`config.mk`:
```
export PLATFORM = asap7
export DESIGN_NAME = conv3x3_frame_scheduler
export DESIGN_NICKNAME = d
export VERILOG_FILES = /design/src/rtl/conv_pkg.sv /design/src/rtl/laplacian_kernel_core.sv /design/src/rtl/conv3x3_frame_scheduler.sv
export SDC_FILE = /design/constraint.sdc
export NUM_CORES = 1
export LEC_CHECK = 0
export BUFFER_PORTS_ARGS = -buffer_cell BUFx2_ASAP7_75t_R
export CORE_MARGIN = 2.5
export CORE_UTILIZATION = 40
export CORNER = TC
export CTS_CLUSTER_DIAMETER = 10
export CTS_CLUSTER_SIZE = 10
export DETAILED_ROUTE_END_ITERATION = 10
export GPL_ROUTABILITY_DRIVEN = 0
export SYNTH_ARGS = -nofsm -noshare
export SYNTH_HDL_FRONTEND = slang
export SYNTH_HIERARCHICAL = 1
export SYNTH_MINIMUM_KEEP_SIZE = 0
export SYNTH_SLANG_ARGS = --single-unit
```
`constraint.sdc`:
```
# times in ps, capacitances in fF
create_clock -name clk -period 2340 [get_ports clk]
set_clock_uncertainty 5 [all_clocks]
set_input_delay 117 -clock clk [delete_from_list [all_inputs] [get_ports clk]]
set_output_delay 117 -clock clk [all_outputs]
set_load 5 [all_outputs]
```
`src/rtl/conv_pkg.sv`:
```
// rtl/conv_pkg.sv - shared FSM state, clamp width and kernel-select encoding for the 3x3 Laplacian scheduler
package conv_pkg;

    typedef enum logic [1:0] {
        ST_IDLE   = 2'd0,
        ST_STREAM = 2'd1,
        ST_FLUSH  = 2'd2
    } state_e;

    // Headroom bits above PIX_W so that +/-8*max fits in a signed accumulator
    localparam int CLAMP_EXTRA_W = 5;

    typedef enum logic {
        KSEL_8N = 1'b0,
        KSEL_4N = 1'b1
    } ksel_e;

endpackage

```
`src/rtl/laplacian_kernel_core.sv`:
```
// rtl/laplacian_kernel_core.sv - combinational 3x3 Laplacian (8- or 4-neighbour) with clamp to PIX_W
module laplacian_kernel_core
    import conv_pkg::*;
#(
    parameter int PIX_W = 8
) (
    input  logic [2:0][2:0][PIX_W-1:0] win,
    input  ksel_e                      kernel_sel,
    output logic [PIX_W-1:0]           result
);

    localparam int SW = PIX_W + CLAMP_EXTRA_W;
    localparam logic signed [SW-1:0] PIX_MAX = {{CLAMP_EXTRA_W{1'b0}}, {PIX_W{1'b1}}};

    function automatic logic signed [SW-1:0] ext(input logic [PIX_W-1:0] p);
        return $signed({{CLAMP_EXTRA_W{1'b0}}, p});
    endfunction

    logic signed [SW-1:0] cross_sum;
    logic signed [SW-1:0] diag_sum;
    logic signed [SW-1:0] centre;
    logic signed [SW-1:0] acc;

    // win[row][col]: row 0 is the oldest line, col 2 the newest column
    always_comb begin
        cross_sum = ext(win[0][1]) + ext(win[2][1]) + ext(win[1][0]) + ext(win[1][2]);
        diag_sum  = ext(win[0][0]) + ext(win[0][2]) + ext(win[2][0]) + ext(win[2][2]);
        centre    = ext(win[1][1]);
        if (kernel_sel == KSEL_4N) begin
            acc = cross_sum - (centre <<< 2);
        end else begin
            acc = cross_sum + diag_sum - (centre <<< 3);
        end
        result = '0;
        if (acc[SW-1]) begin
            result = '0;
        end else if (acc > PIX_MAX) begin
            result = '1;
        end else begin
            result = acc[PIX_W-1:0];
        end
    end

endmodule

```
`src/rtl/conv3x3_frame_scheduler.sv`:
```
// rtl/conv3x3_frame_scheduler.sv - raster pixel scheduler: line buffers, 3x3 window, FSM, registered result
// LAPLACIAN_SEL_EN adds the kernel_sel input (0 = 8-neighbour, 1 = 4-neighbour).
module conv3x3_frame_scheduler
    import conv_pkg::*;
#(
    parameter int IMG_W = 64,
    parameter int IMG_H = 64,
    parameter int PIX_W = 8
) (
    input  logic             clk,
    input  logic             rst,
    input  logic             start,
    output logic             busy,
    input  logic [PIX_W-1:0] in_pixel,
    input  logic             in_valid,
    output logic             in_ready,
    output logic [PIX_W-1:0] out_pixel,
    output logic             out_valid,
    input  logic             out_ready,
    output logic             frame_done
`ifdef LAPLACIAN_SEL_EN
    ,
    input  logic             kernel_sel
`endif
);

    localparam int CW = (IMG_W > 1) ? $clog2(IMG_W) : 1;
    localparam int RW = (IMG_H > 1) ? $clog2(IMG_H) : 1;
    localparam logic [CW-1:0] COL_LAST = CW'(IMG_W - 1);
    localparam logic [RW-1:0] ROW_LAST = RW'(IMG_H - 1);

    state_e                     state_q, state_d;
    logic [CW-1:0]              col_q, col_d;
    logic [RW-1:0]              row_q, row_d;
    logic [2:0][2:0][PIX_W-1:0] win_q, win_d;
    logic                       out_valid_q, out_valid_d;
    logic [PIX_W-1:0]           out_pixel_q, out_pixel_d;
    logic                       frame_done_q, frame_done_d;

    logic [PIX_W-1:0] lb0_q [IMG_W];
    logic [PIX_W-1:0] lb1_q [IMG_W];

    logic             accept;
    logic             out_fire;
    logic             interior;
    logic             last_pix;
    ksel_e            ksel;
    logic [PIX_W-1:0] kern_res;

`ifdef LAPLACIAN_SEL_EN
    assign ksel = ksel_e'(kernel_sel);
`else
    assign ksel = KSEL_8N;
`endif

    assign in_ready   = (state_q == ST_STREAM) && (!out_valid_q || out_ready);
    assign accept     = in_valid && in_ready;
    assign out_fire   = out_valid_q && out_ready;
    assign interior   = (row_q >= RW'(2)) && (col_q >= CW'(2));
    assign last_pix   = (row_q == ROW_LAST) && (col_q == COL_LAST);
    assign busy       = (state_q != ST_IDLE);
    assign out_valid  = out_valid_q;
    assign out_pixel  = out_pixel_q;
    assign frame_done = frame_done_q;

    // Kernel sees the post-shift window so the result lands on the accepting edge
    always_comb begin
        win_d = win_q;
        if (state_q == ST_IDLE && start) begin
            win_d = '0;
        end else if (accept) begin
            for (int r = 0; r < 3; r++) begin
                win_d[r][0] = win_q[r][1];
                win_d[r][1] = win_q[r][2];
            end
            win_d[0][2] = lb1_q[col_q];
            win_d[1][2] = lb0_q[col_q];
            win_d[2][2] = in_pixel;
        end
    end

    laplacian_kernel_core #(
        .PIX_W(PIX_W)
    ) u_core (
        .win       (win_d),
        .kernel_sel(ksel),
        .result    (kern_res)
    );

    always_comb begin
        state_d      = state_q;
        col_d        = col_q;
        row_d        = row_q;
        frame_done_d = 1'b0;
        out_valid_d  = out_valid_q && !out_fire;
        out_pixel_d  = out_pixel_q;
        case (state_q)
            ST_IDLE: begin
                if (start) begin
                    state_d = ST_STREAM;
                    col_d   = '0;
                    row_d   = '0;
                end
            end
            ST_STREAM: begin
                if (accept) begin
                    if (last_pix) begin
                        state_d = ST_FLUSH;
                        col_d   = '0;
                        row_d   = '0;
                    end else if (col_q == COL_LAST) begin
                        col_d = '0;
                        row_d = row_q + RW'(1);
                    end else begin
                        col_d = col_q + CW'(1);
                    end
                end
            end
            ST_FLUSH: begin
                if (out_fire) begin
                    state_d      = ST_IDLE;
                    frame_done_d = 1'b1;
                end
            end
            default: state_d = ST_IDLE;
        endcase
        if (accept && interior) begin
            out_valid_d = 1'b1;
            out_pixel_d = kern_res;
        end
    end

    always_ff @(posedge clk) begin
        if (rst) begin
            state_q      <= ST_IDLE;
            col_q        <= '0;
            row_q        <= '0;
            win_q        <= '0;
            out_valid_q  <= 1'b0;
            out_pixel_q  <= '0;
            frame_done_q <= 1'b0;
        end else begin
            state_q      <= state_d;
            col_q        <= col_d;
            row_q        <= row_d;
            win_q        <= win_d;
            out_valid_q  <= out_valid_d;
            out_pixel_q  <= out_pixel_d;
            frame_done_q <= frame_done_d;
        end
    end

    // Line buffers hold only pixel history and need no reset
    always_ff @(posedge clk) begin
        if (accept) begin
            lb1_q[col_q] <= lb0_q[col_q];
            lb0_q[col_q] <= in_pixel;
        end
    end

endmodule

```
==> key figures, run 1 <==
Logic synthesis
  • Post-synthesis adder-cell area fraction: 0.0133
  • FF+latch count, synth: 1126
  • Simple-gate share of the synthesized area: 0.227
  • Yosys synthesis warning count: 33
  • Complex-gate fraction of the synthesized area: 0.272
  • Syn avg cell area: 0.126 µm²
  • Top cells by area, synth: DFFHQNx1 (39%), NAND2x1 (8.3%), OA211x2 (7.0%), AO21x1 (6.2%), AOI21x1 (5.7%)
  • Synth cell types: 52
  • Fraction of registers with async set/reset: 0
  • XOR/XNOR Fraction of Synth Area: 0.00843
  • Main combinational cell family by area after synthesis: compound AO/OA/AOI/OAI gates
  • Top-area cell type share of the netlist area: 0.390
  • Ys flop type: DFFHQNx1
  • Most frequent cell after synthesis: DFFHQNx1
  • Dominant cell type by area after synthesis: DFFHQNx1
  • Cells after synthesis: 6708
  • Post-synth top cells: DFFHQNx1 (1126), NAND2x1 (803), AO21x1 (600)
  • Area of the mapped netlist: 843 µm²
  • Seq/Total Area, Yosys: 0.390

Timing
  • Relative slew margins: -0.0153
  • Final setup vio count: 0
  • Setup tns final: 0 ps
  • Worst Tran Pin Value: 325 ps
  • Fmax: 592 MHz
  • RSZ-0062 raised after global routing: false
  • Final setup margin: 650 ps
  • Final hold vios: 0
  • Final min period: 1690 ps
  • Hold slack: 35.4 ps
  • Max-slew violations: 11
  • Final worst-path cycle share: 0.722

Finish
  • Final Cell Area: 880 µm²
  • Share of post-route cells with drive strength above 1: 0.275
  • Filler cells: 9729
  • Nets: 6361
  • Final core occ: 0.421
  • Antenna cells: 0
  • Area Overhead vs Synth: 4.40%

Global routing
  • Vias in the first global route: 51000
  • Largest net degree at the start of global routing: 114
  • First-pass GRT wire length: 32900 µm
  • Grt total ovfl: 0
  • GR Util All Layers: 0.103

Setup path
  • Reg2Reg Capture Point: out_pixel[0]$_SDFFE_PP0P_
  • CP endpoint kind: flip-flop
  • CP most frequent cell: FAx1
  • Setup Crit Path Kind: reg -> reg
  • Critical path endpoint: out_pixel[0]$_SDFFE_PP0P_
  • Setup slack, reg-to-reg: 650 ps
  • Max incr delay on CP: 103 ps
  • Reg2Reg Depth: 31
  • CP max stage cell: AND2x2
  • CP max FO: 54
  • Setup crit start kind: flip-flop
  • WP data arrival: 1784 ps
  • Critical Path RT: 2434 ps

Clock tree
  • Postcts setup bufs: 0
  • H-tree lvl count: 4
  • Later-pin clock latency in the skew report: 114 ps
  • CTS tree: done
  • Number of cells upsized or downsized after cts: 0
  • # hold bufs at CTS: 0
  • Clk pin slew, worst setup/hold paths: 12 ps
  • TritonCTS Buffers: 131
  • Clk sinks: 1126
  • Root buf cell: BUFx16f
  • Clock Path Buffers: 3

Power
  • Maximum vdd ir drop: 0.00113 V
  • Leakage power: 907 nW
  • P per Cell Area: 1970 nW/µm²

Placement
  • Post-DP HPWL: 14400 µm
  • Placed cell area: 816 µm²
  • Port buffer count: 24
  • Place WS: 680 ps

Job
  • Max-cap viol count: 0

Route
  • DRC: 0
  • Vias: 60500
  • DR vias/cell: 8.97
  • WL/cell: 3.43 µm
  • WL final: 23200 µm
  • DR iter-0 viols: 1602
  • TritonRoute pass-1 iters: 5
  • Final ANT Viol Nets: 0

Floorplanning
  • Die area: 2590 µm²
  • Chip Width: 50.9 µm
  • Die Y: 50.9 µm
  • Core Area: 2090 µm²
  • Row cnt: 169
  • Starting Density: 0.403
  • I/O Pins: 25

Run status
  • Failing checks: slew limit
  • Run status: finished with violations

Worst hold path
  • HP Class: in -> reg
==> routing by layer <==
layer / wire (µm) / up-vias / track usage
M7: 0 / - / 0
M6: 3 / 0 / 0
M5: 532 / 6 / 0.0185
M4: 2780 / 377 / 0.0313
M3: 10800 / 4155 / 0.201
M2: 9040 / 34300 / 0.250
M1: - / 21700 / -
==> sequential cells by signal, indices dropped and copies added (netlist names), named ones only <==
register,flops
out_valid,1
row_q,6
col_q,6
lb0_q,512
frame_done,1
lb1_q,512
out_pixel,8
state_q,2
win_q,72
==> worst min path at each step <==
stage,startpoint,endpoint,depth (start not counted),slack [ps]
finish,out_ready,frame_done$_SDFF_PP0_,2,35
global route,out_ready,frame_done$_SDFF_PP0_,2,25
CTS,out_ready,frame_done$_SDFF_PP0_,2,14
detailed placement,lb1_q[56][0]$_DFFE_PP_,lb1_q[56][0]$_DFFE_PP_,1,47
global placement,lb1_q[56][0]$_DFFE_PP_,lb1_q[56][0]$_DFFE_PP_,1,47
floorplan,lb1_q[0][0]$_DFFE_PP_,lb1_q[0][0]$_DFFE_PP_,1,46
==> worst max-delay path: cells and delay by family (launching register included) <==
kind                       cells  cell delay [ps]
AOI/OAI and AO/OA             10              359
xor gates and xnor gates       1               30
adders and majority gates      6              429
buffers and inverters          6              284
DFF                            1               58
and+or+nand+nor                8              397
==> cell usage in the layout (no fill, tap or decap), types with 8 or more instances in the layout <==
master    instances
OR4x1            82
MAJx2            12
NAND2x1         803
OR5x1             8
BUFx24          135
OA33x2            9
AOI211x1         44
BUFx6f           18
XOR2x2            9
NOR2x1          307
BUFx3            71
AO21x1          600
OR3x1           114
OA211x2         504
OA222x2          19
FAx1             47
AND2x2          468
DFFHQNx1       1123
BUFx2            32
XNOR2x2          32
OA21x2          252
AND4x1           13
AO32x1          134
INVx1           581
AND3x1          235
OR2x2           101
AOI21x1         413
OAI21x1          29
AO221x1          22
AO33x2           17
==> stage by stage <==
| stage | std cells | total power, mW |
|---|---|---|
| final | 6747 | 1.73 |
| after global routing | 6747 | 1.77 |
| after CTS | 6747 | 1.73 |
| after detailed placement | 6591 | 0.906 |
| after global placement | 6591 | 0.905 |
| after floorplan | 6709 | 0.881 |
==> cell type report <==
cell class              instances  area, µm²  area share
inverters                     587       25.8      0.0294
multi-input cells            4336        438       0.498
tie cells                       2     0.0875   0.0000994
clock inverters                10       3.06     0.00348
flip-flops and latches       1126        328       0.373
well taps                     423       12.3      0.0140
repair buffers                117       11.4      0.0130
clock buffers                 146       60.3      0.0685
==> power breakdown <==
part	switching, mW	internal, mW	leakage [nW]	total [mW]
Combinational	0.170	0.120	563	0.291
Sequential	0.00912	0.595	243	0.604
Clock	0.250	0.588	101	0.838
==> logic make-up after synthesis <==
group                    count (synthesis)
buffers and inverters                 1245
AO/OA/AOI/OAI                         2080
flip-flops                            1126
XOR/XNOR                                44
AND/OR/NAND/NOR                       2153
other                                    1
adder cells (fa/ha/maj)                 59
Power figures use the tool's default switching activity.
==> run 2, diff against run 1 <==
clock period = 1480 ps   (was 2340 ps; I/O delays follow)
==> run 2 against run 1 <==
Against the previous run: the run now ends clean; utilization increased by 0.23 points; clock-buffer cell count increased by 7; sequential share of layout area decreased by 0.20 points; global-route usage about the same; die area unchanged; power increased by 60%; maximum frequency increased by 17%; routed wire length increased by 0.64%; sequential cell count unchanged; critical path depth decreased by 1; critical path type unchanged.
==> key figures, run 2 (synthesis results as in run 1) <==
Floorplanning
  • Starting Density: 0.403 (unchanged)
  • Core Area: 2090 µm² (unchanged)
  • Die area: 2590 µm² (unchanged)
  • Chip Width: 50.9 µm (unchanged)
  • Die Y: 50.9 µm (unchanged)
  • I/O Pins: 25 (unchanged)
  • Row cnt: 169 (unchanged)

Setup path
  • Max incr delay on CP: 100 ps (-3 ps)
  • Setup slack, reg-to-reg: 34 ps (-615 ps)
  • CP endpoint kind: flip-flop
  • CP most frequent cell: FAx1
  • WP data arrival: 1539 ps (-245 ps)
  • Setup Crit Path Kind: reg -> reg
  • Top delay family on crit path: compound AO/OA/AOI/OAI gates
  • CP max stage cell: DFFHQNx3
  • Critical Path RT: 1573 ps (-860 ps)
  • CP max FO: 72 (+33%)
  • Reg2Reg Capture Point: out_pixel[0]$_SDFFE_PP0P_
  • Reg2Reg Depth: 30 (-3.2%)
  • Number of buffer and inverter stages on the critical path: 6 (unchanged)
  • Setup crit start kind: flip-flop

Route
  • Vias: 60500 (-0.059%)
  • WL final: 23300 µm (+0.64%)
  • TritonRoute pass-1 iters: 6 (+1)
  • DR vias/cell: 8.91 (-0.63%)
  • DRC: 0 (unchanged)
  • WL/cell: 3.44 µm (about the same)
  • DR iter-0 viols: 1521 (-5.1%)
  • Final ANT Viol Nets: 0 (unchanged)

Power
  • P per Cell Area: 3130 nW/µm² (+59%)
  • Leakage power: 917 nW (+1.1%)
  • Maximum vdd ir drop: 0.00171 V (+51%)

Timing
  • Hold slack: 19.4 ps (-16.0 ps)
  • Final hold vios: 0 (unchanged)
  • Setup tns final: 0 ps (unchanged)
  • Max-slew violations: 0 (-11)
  • Final min period: 1446 ps (-245 ps)
  • Final setup vio count: 0 (unchanged)
  • RSZ-0062 raised after global routing: false
  • Final worst-path cycle share: 0.977 (+0.254)
  • Worst Tran Pin Value: 279 ps (-46.4 ps)
  • Fmax: 692 MHz (+17%)
  • Relative slew margins: 0.130 (+0.145)

Global routing
  • Largest net degree at the start of global routing: 136 (+19%)
  • Vias in the first global route: 51100 (+0.27%)
  • Grt total ovfl: 0 (unchanged)
  • GR Util All Layers: 0.104 (+0.000488)
  • First-pass GRT wire length: 33000 µm (+0.26%)

Clock tree
  • H-tree lvl count: 4 (unchanged)
  • Later-pin clock latency in the skew report: 118 ps (+4 ps)
  • Clk sinks: 1126 (unchanged)
  • Clk pin slew, worst setup/hold paths: 12 ps (about the same)
  • Root buf cell: BUFx16f
  • TritonCTS Buffers: 132 (+0.76%)
  • CTS tree: done
  • Clock Path Buffers: 3 (unchanged)

Run status
  • Run status: finished clean

Worst hold path
  • Worst Hold Launch: in_pixel[5]
  • HP Class: in -> reg
  • Hold Crit Depth: 4 (+2)
  • Hold Path Sink: lb0_q[15][5]$_DFFE_PP_

Finish
  • Commonest non-fill, non-tap cell in the layout: DFFHQNx1
  • Most frequent cells in the layout: DFFHQNx1 (1123), NAND2x1 (803), AO21x1 (600), INVx1 (581), OA211x2 (504)
  • Share of post-route cells with drive strength above 1: 0.279 (+0.00445)
  • Nets: 6393 (+0.50%)
  • Largest regs: lb0_q: 512 flops, lb1_q: 512 flops, win_q: 72 flops
  • Final Cell Area: 884 µm² (+0.54%)
  • Area Overhead vs Synth: 4.96%
  • Antenna cells: 0 (unchanged)

Job
  • Max-cap viol count: 0 (unchanged)

Placement
  • Placed cell area: 819 µm² (+0.32%)
  • Post-DP HPWL: 14800 µm (+2.4%)
  • Port buffer count: 24 (unchanged)
-- run 2: cell types whose count changed in the layout (fill, tap and decap cells not counted), moves of 2 or more --
cell        before  now
BUFx10           5    7
BUFx2           32   45
BUFx24         135  138
BUFx3           71   83
BUFx6f          18   27
CKINVDCx12       7    2
INVx8            2    4
-- run 2: worst max path at each step --
stage               depth (start not counted)  slack, ps                   endpoint       from
floorplan                                  32        259  out_pixel[0]$_SDFFE_PP0P_  flip-flop
global placement                           28         77  out_pixel[0]$_SDFFE_PP0P_  flip-flop
detailed placement                         28         79  out_pixel[0]$_SDFFE_PP0P_  flip-flop
CTS                                        28         57  out_pixel[0]$_SDFFE_PP0P_  flip-flop
global route                               30          6  out_pixel[0]$_SDFFE_PP0P_  flip-flop
finish                                     30         34  out_pixel[0]$_SDFFE_PP0P_  flip-flop
-- run 2: cell type report --
| cell class | instances | area, µm² |
|---|---|---|
| tap | 423 | 12.3 |
| multi-input combinational | 4336 | 438 |
| tie | 2 | 0.0875 |
| clock buffer | 153 | 61.3 |
| inverter | 587 | 25.8 |
| fill | 9726 | 1210 |
| sequential | 1126 | 328 |
| timing repair buffer | 148 | 15.3 |
| clock inverter | 11 | 2.89 |
-- run 2: worst register-to-register path, delay by kind of cell (launching register included) --
| family | cells | stage delay [ps] |
|---|---|---|
| AO/OA/AOI/OAI | 11 | 485 |
| buffers and inverters | 6 | 247 |
| AND/OR/NAND/NOR | 6 | 198 |
| adder cells (fa/ha/maj) | 6 | 358 |
| flip-flops | 1 | 100 |
| XOR/XNOR | 1 | 41 |
-- run 2: where the power goes --
part,internal [mW],leakage [nW],switching (mW)
Sequential,0.940,243,0.0148
Combinational,0.194,572,0.274
Clock,0.944,102,0.399
-- run 2: metal layers --
layer	global-route usage	vias up	wire length, µm
M1	-	21800	-
M2	0.247	34200	9030
M3	0.207	4078	11100
M4	0.0294	413	2660
M5	0.0197	8	565
M6	0	0	4
M7	0	-	0
-- run 2: repair_timing --
| item | CTS | global route |
|---|---|---|
| endpoints found under the setup margin | 0 | 8 |
| setup buffers | 0 | 4 |
| resized for setup | 0 | 0 |
| endpoints found under the hold margin | 20 | 0 |
| hold buffers | 6 | 0 |
-- run 2: metrics by stage --
step | power, mW | setup slack [ps] | utilization | instances
finish | 2.77 | 34.3 | 0.423 | 6786
detailed placement | 1.44 | 79.4 | 0.392 | 6611
global placement | 1.44 | 77.2 | 0.392 | 6611
CTS | 2.76 | 56.7 | 0.422 | 6781
floorplan | 1.39 | 259 | - | 6709
global route | 2.82 | 5.71 | 0.423 | 6786
==> run 3, diff against run 2 <==
clock period = 1600 ps   (was 1480 ps; I/O delays follow)
==> run 3 against run 2 <==
Against the previous run: the flow now finishes with violations (slew limit); combinational power fell by 8.1%; register-to-register slack improved by 42 ps; design area fell by 0.30%; sequential power fell by 7.5%; maximum frequency fell by 5.1%; power fell by 7.8%; clock power fell by 7%; global-route usage fell by 0.096 points; via count fell by 1.1%; sequential cell count did not move; largest cell class unchanged; critical path type unchanged; routed wire length fell by 1.1%; critical path depth fell by 1.
==> key figures, run 3 (synthesis results as in run 1) <==
Global routing
  • First-pass GRT wire length: 32700 µm (-0.75%)
  • Largest net degree at the start of global routing: 158 (+16%)
  • GR Util All Layers: 0.103 (-0.000962)
  • Grt total ovfl: 0 (unchanged)
  • Vias in the first global route: 51200 (+0.18%)

Finish
  • Multi-input gate area: 438 µm² (unchanged)
  • Share of post-route cells with drive strength above 1: 0.277 (-0.00193)
  • Largest regs: lb0_q: 512 flops, lb1_q: 512 flops, win_q: 72 flops
  • Register area: 328 µm² (unchanged)
  • Antenna cells: 0 (unchanged)
  • Filler cells: 9747 (+0.22%)
  • Post-Layout Cell Count: 6769 (-0.25%)
  • Final Cell Area: 882 µm² (-0.30%)
  • Final core occ: 0.422 (-0.00129)
  • Most frequent cells in the layout: DFFHQNx1 (1123), NAND2x1 (803), AO21x1 (600), INVx1 (581), OA211x2 (504)
  • Area Overhead vs Synth: 4.64%
  • Nets: 6370 (-0.36%)
  • Commonest non-fill, non-tap cell in the layout: DFFHQNx1

Setup path
  • CP max FO: 53 (-26%)
  • Critical Path RT: 1695 ps (+122 ps)
  • Reg2Reg Depth: 29 (-3.3%)
  • Setup crit start kind: flip-flop
  • CP endpoint kind: flip-flop
  • CP max stage cell: DFFHQNx2
  • Top delay family on crit path: adder cells
  • Critical Path Stages: 29 (-3.3%)
  • Setup Crit Path Kind: reg -> reg
  • Max incr delay on CP: 109 ps (+8 ps)
  • Number of buffer and inverter stages on the critical path: 4 (-2)
  • CP most frequent cell: FAx1
  • WP data arrival: 1618 ps (+79 ps)

Clock tree
  • CTS tree: done
  • Clk pin slew, worst setup/hold paths: 12 ps (about the same)
  • Clock Path Buffers: 3 (unchanged)
  • Number of cells upsized or downsized after cts: 0 (unchanged)
  • Later-pin clock latency in the skew report: 115 ps (-2 ps)
  • Root buf cell: BUFx16f
  • H-tree lvl count: 4 (unchanged)
  • TritonCTS Buffers: 131 (-0.76%)
  • Clk sinks: 1126 (unchanged)

Floorplanning
  • Die Y: 50.9 µm (unchanged)
  • Chip Width: 50.9 µm (unchanged)
  • I/O Pins: 25 (unchanged)
  • Die area: 2590 µm² (unchanged)
  • Core Area: 2090 µm² (unchanged)
  • Row cnt: 169 (unchanged)
  • Starting Density: 0.403 (unchanged)

Route
  • WL final: 23000 µm (-1.1%)
  • Final ANT Viol Nets: 0 (unchanged)
  • DR vias/cell: 8.84 (-0.82%)
  • DR iter-0 viols: 1585 (+4.2%)
  • WL M3: 11000 µm (-0.83%)
  • TritonRoute pass-1 iters: 5 (-1)
  • DRC: 0 (unchanged)
  • M4 WL post-DR: 2670 µm (+0.49%)
  • Vias: 59900 (-1.1%)
  • WL/cell: 3.41 µm (-0.89%)
  • WL M2: 8880 µm (-1.6%)

Timing
  • Final setup margin: 76.4 ps (+42.1 ps)
  • RSZ-0062 raised after global routing: false
  • Max-slew violations: 26 (+26)
  • Worst Tran Pin Value: 326 ps (+47.7 ps)
  • Final setup vio count: 0 (unchanged)
  • Setup tns final: 0 ps (unchanged)
  • Fmax: 656 MHz (-5.1%)
  • Relative slew margins: -0.0195 (-0.149)
  • Final hold vios: 0 (unchanged)
  • Final worst-path cycle share: 0.952 (-0.0246)
  • Final min period: 1524 ps (+77.9 ps)

Power
  • Pint: 1.91 mW (-7.9%)
  • Combinational share of power: 0.169 (about the same)
  • Part of the power in the clock network: 0.485 (about the same)
  • Switching share of power: 0.249 (+0.000356)
  • P per Cell Area: 2890 nW/µm² (-7.5%)
  • Leakage power: 911 nW (-0.62%)
  • Maximum vdd ir drop: 0.00157 V (-8.5%)
  • Sequential power share: 0.346 (about the same)
  • Sw Pwr: 0.635 mW (-7.7%)

Placement
  • Placed cell area: 817 µm² (-0.27%)
  • Place WS: 65.9 ps (-13.4 ps)
  • Inst Count DP: 6594 (-0.26%)
  • Port buffer count: 24 (unchanged)
  • Post-DP HPWL: 14600 µm (-1.4%)

Run status
  • Failing checks: slew limit
  • Run status: finished with violations

Worst hold path
  • HP Class: in -> reg
  • Hold Crit Depth: 2 (-2)

Job
  • Max-cap viol count: 0 (unchanged)
-- run 3: cell count changes in the layout (fill, tap and decap cells not counted) --
cell	change
BUFx3	-11
BUFx6f	-6
BUFx10	-2
BUFx4f	+2
INVx8	+2
BUFx2	+1
BUFx24	-1
CKINVDCx12	+1
CKINVDCx20	-1
CKINVDCx5p33	-1
INVx6	-1
-- run 3: layer usage --
metal,vias up,part of all wire,GRT usage
M5,10,0.023,0.0182
M2,33800,0.39,0.243
M6,0,0.00043,0
M7,-,0,0.0000848
M3,3919,0.48,0.205
M1,21700,-,-
M4,378,0.12,0.0311
-- run 3: power groups by stage --
stage / Clock (mW) / Combinational [mW] / Sequential (mW)
finish: 1.24 / 0.431 / 0.883
global route: 1.27 / 0.447 / 0.883
CTS: 1.24 / 0.425 / 0.883
detailed placement: 0 / 0.424 / 0.903
global placement: 0 / 0.423 / 0.903
floorplan: 0 / 0.387 / 0.901
-- run 3: final timing paths --
kind / start / to / slack (ps)
hold reg to reg: lb1_q[58][0]$_DFFE_PP_ / lb1_q[58][0]$_DFFE_PP_ / 47
setup reg to reg: flip-flop / out_pixel[0]$_SDFFE_PP0P_ / 76
setup / recovery: flip-flop / out_pixel[0]$_SDFFE_PP0P_ / 76
hold / removal: rst / row_q[4]$_SDFFE_PP0P_ / 16
-- run 3: metrics by stage --
step / hold slack [ps] / power (mW)
after floorplan: 45.6 / 1.29
after global placement: 46.9 / 1.33
after detailed placement: 47.4 / 1.33
after CTS: 0.135 / 2.55
after global routing: 7.16 / 2.60
final: 16.2 / 2.55
-- run 3: cell type report --
cell class                      count  share of cell area
Multi-Input combinational cell   4336               0.497
Sequential cell                  1126               0.372
Clock buffer                      158              0.0694
Inverter                          587              0.0293
Timing Repair Buffer              126              0.0148
Tap cell                          423              0.0140
Clock inverter                     11             0.00291
Tie cell                            2           0.0000992
-- run 3: what timing repair did --
action,4_1_cts,5_1_grt
setup buffers,0,1
endpoints found under the setup margin,0,1
hold endpoints to repair,7,0
hold buffers,3,0
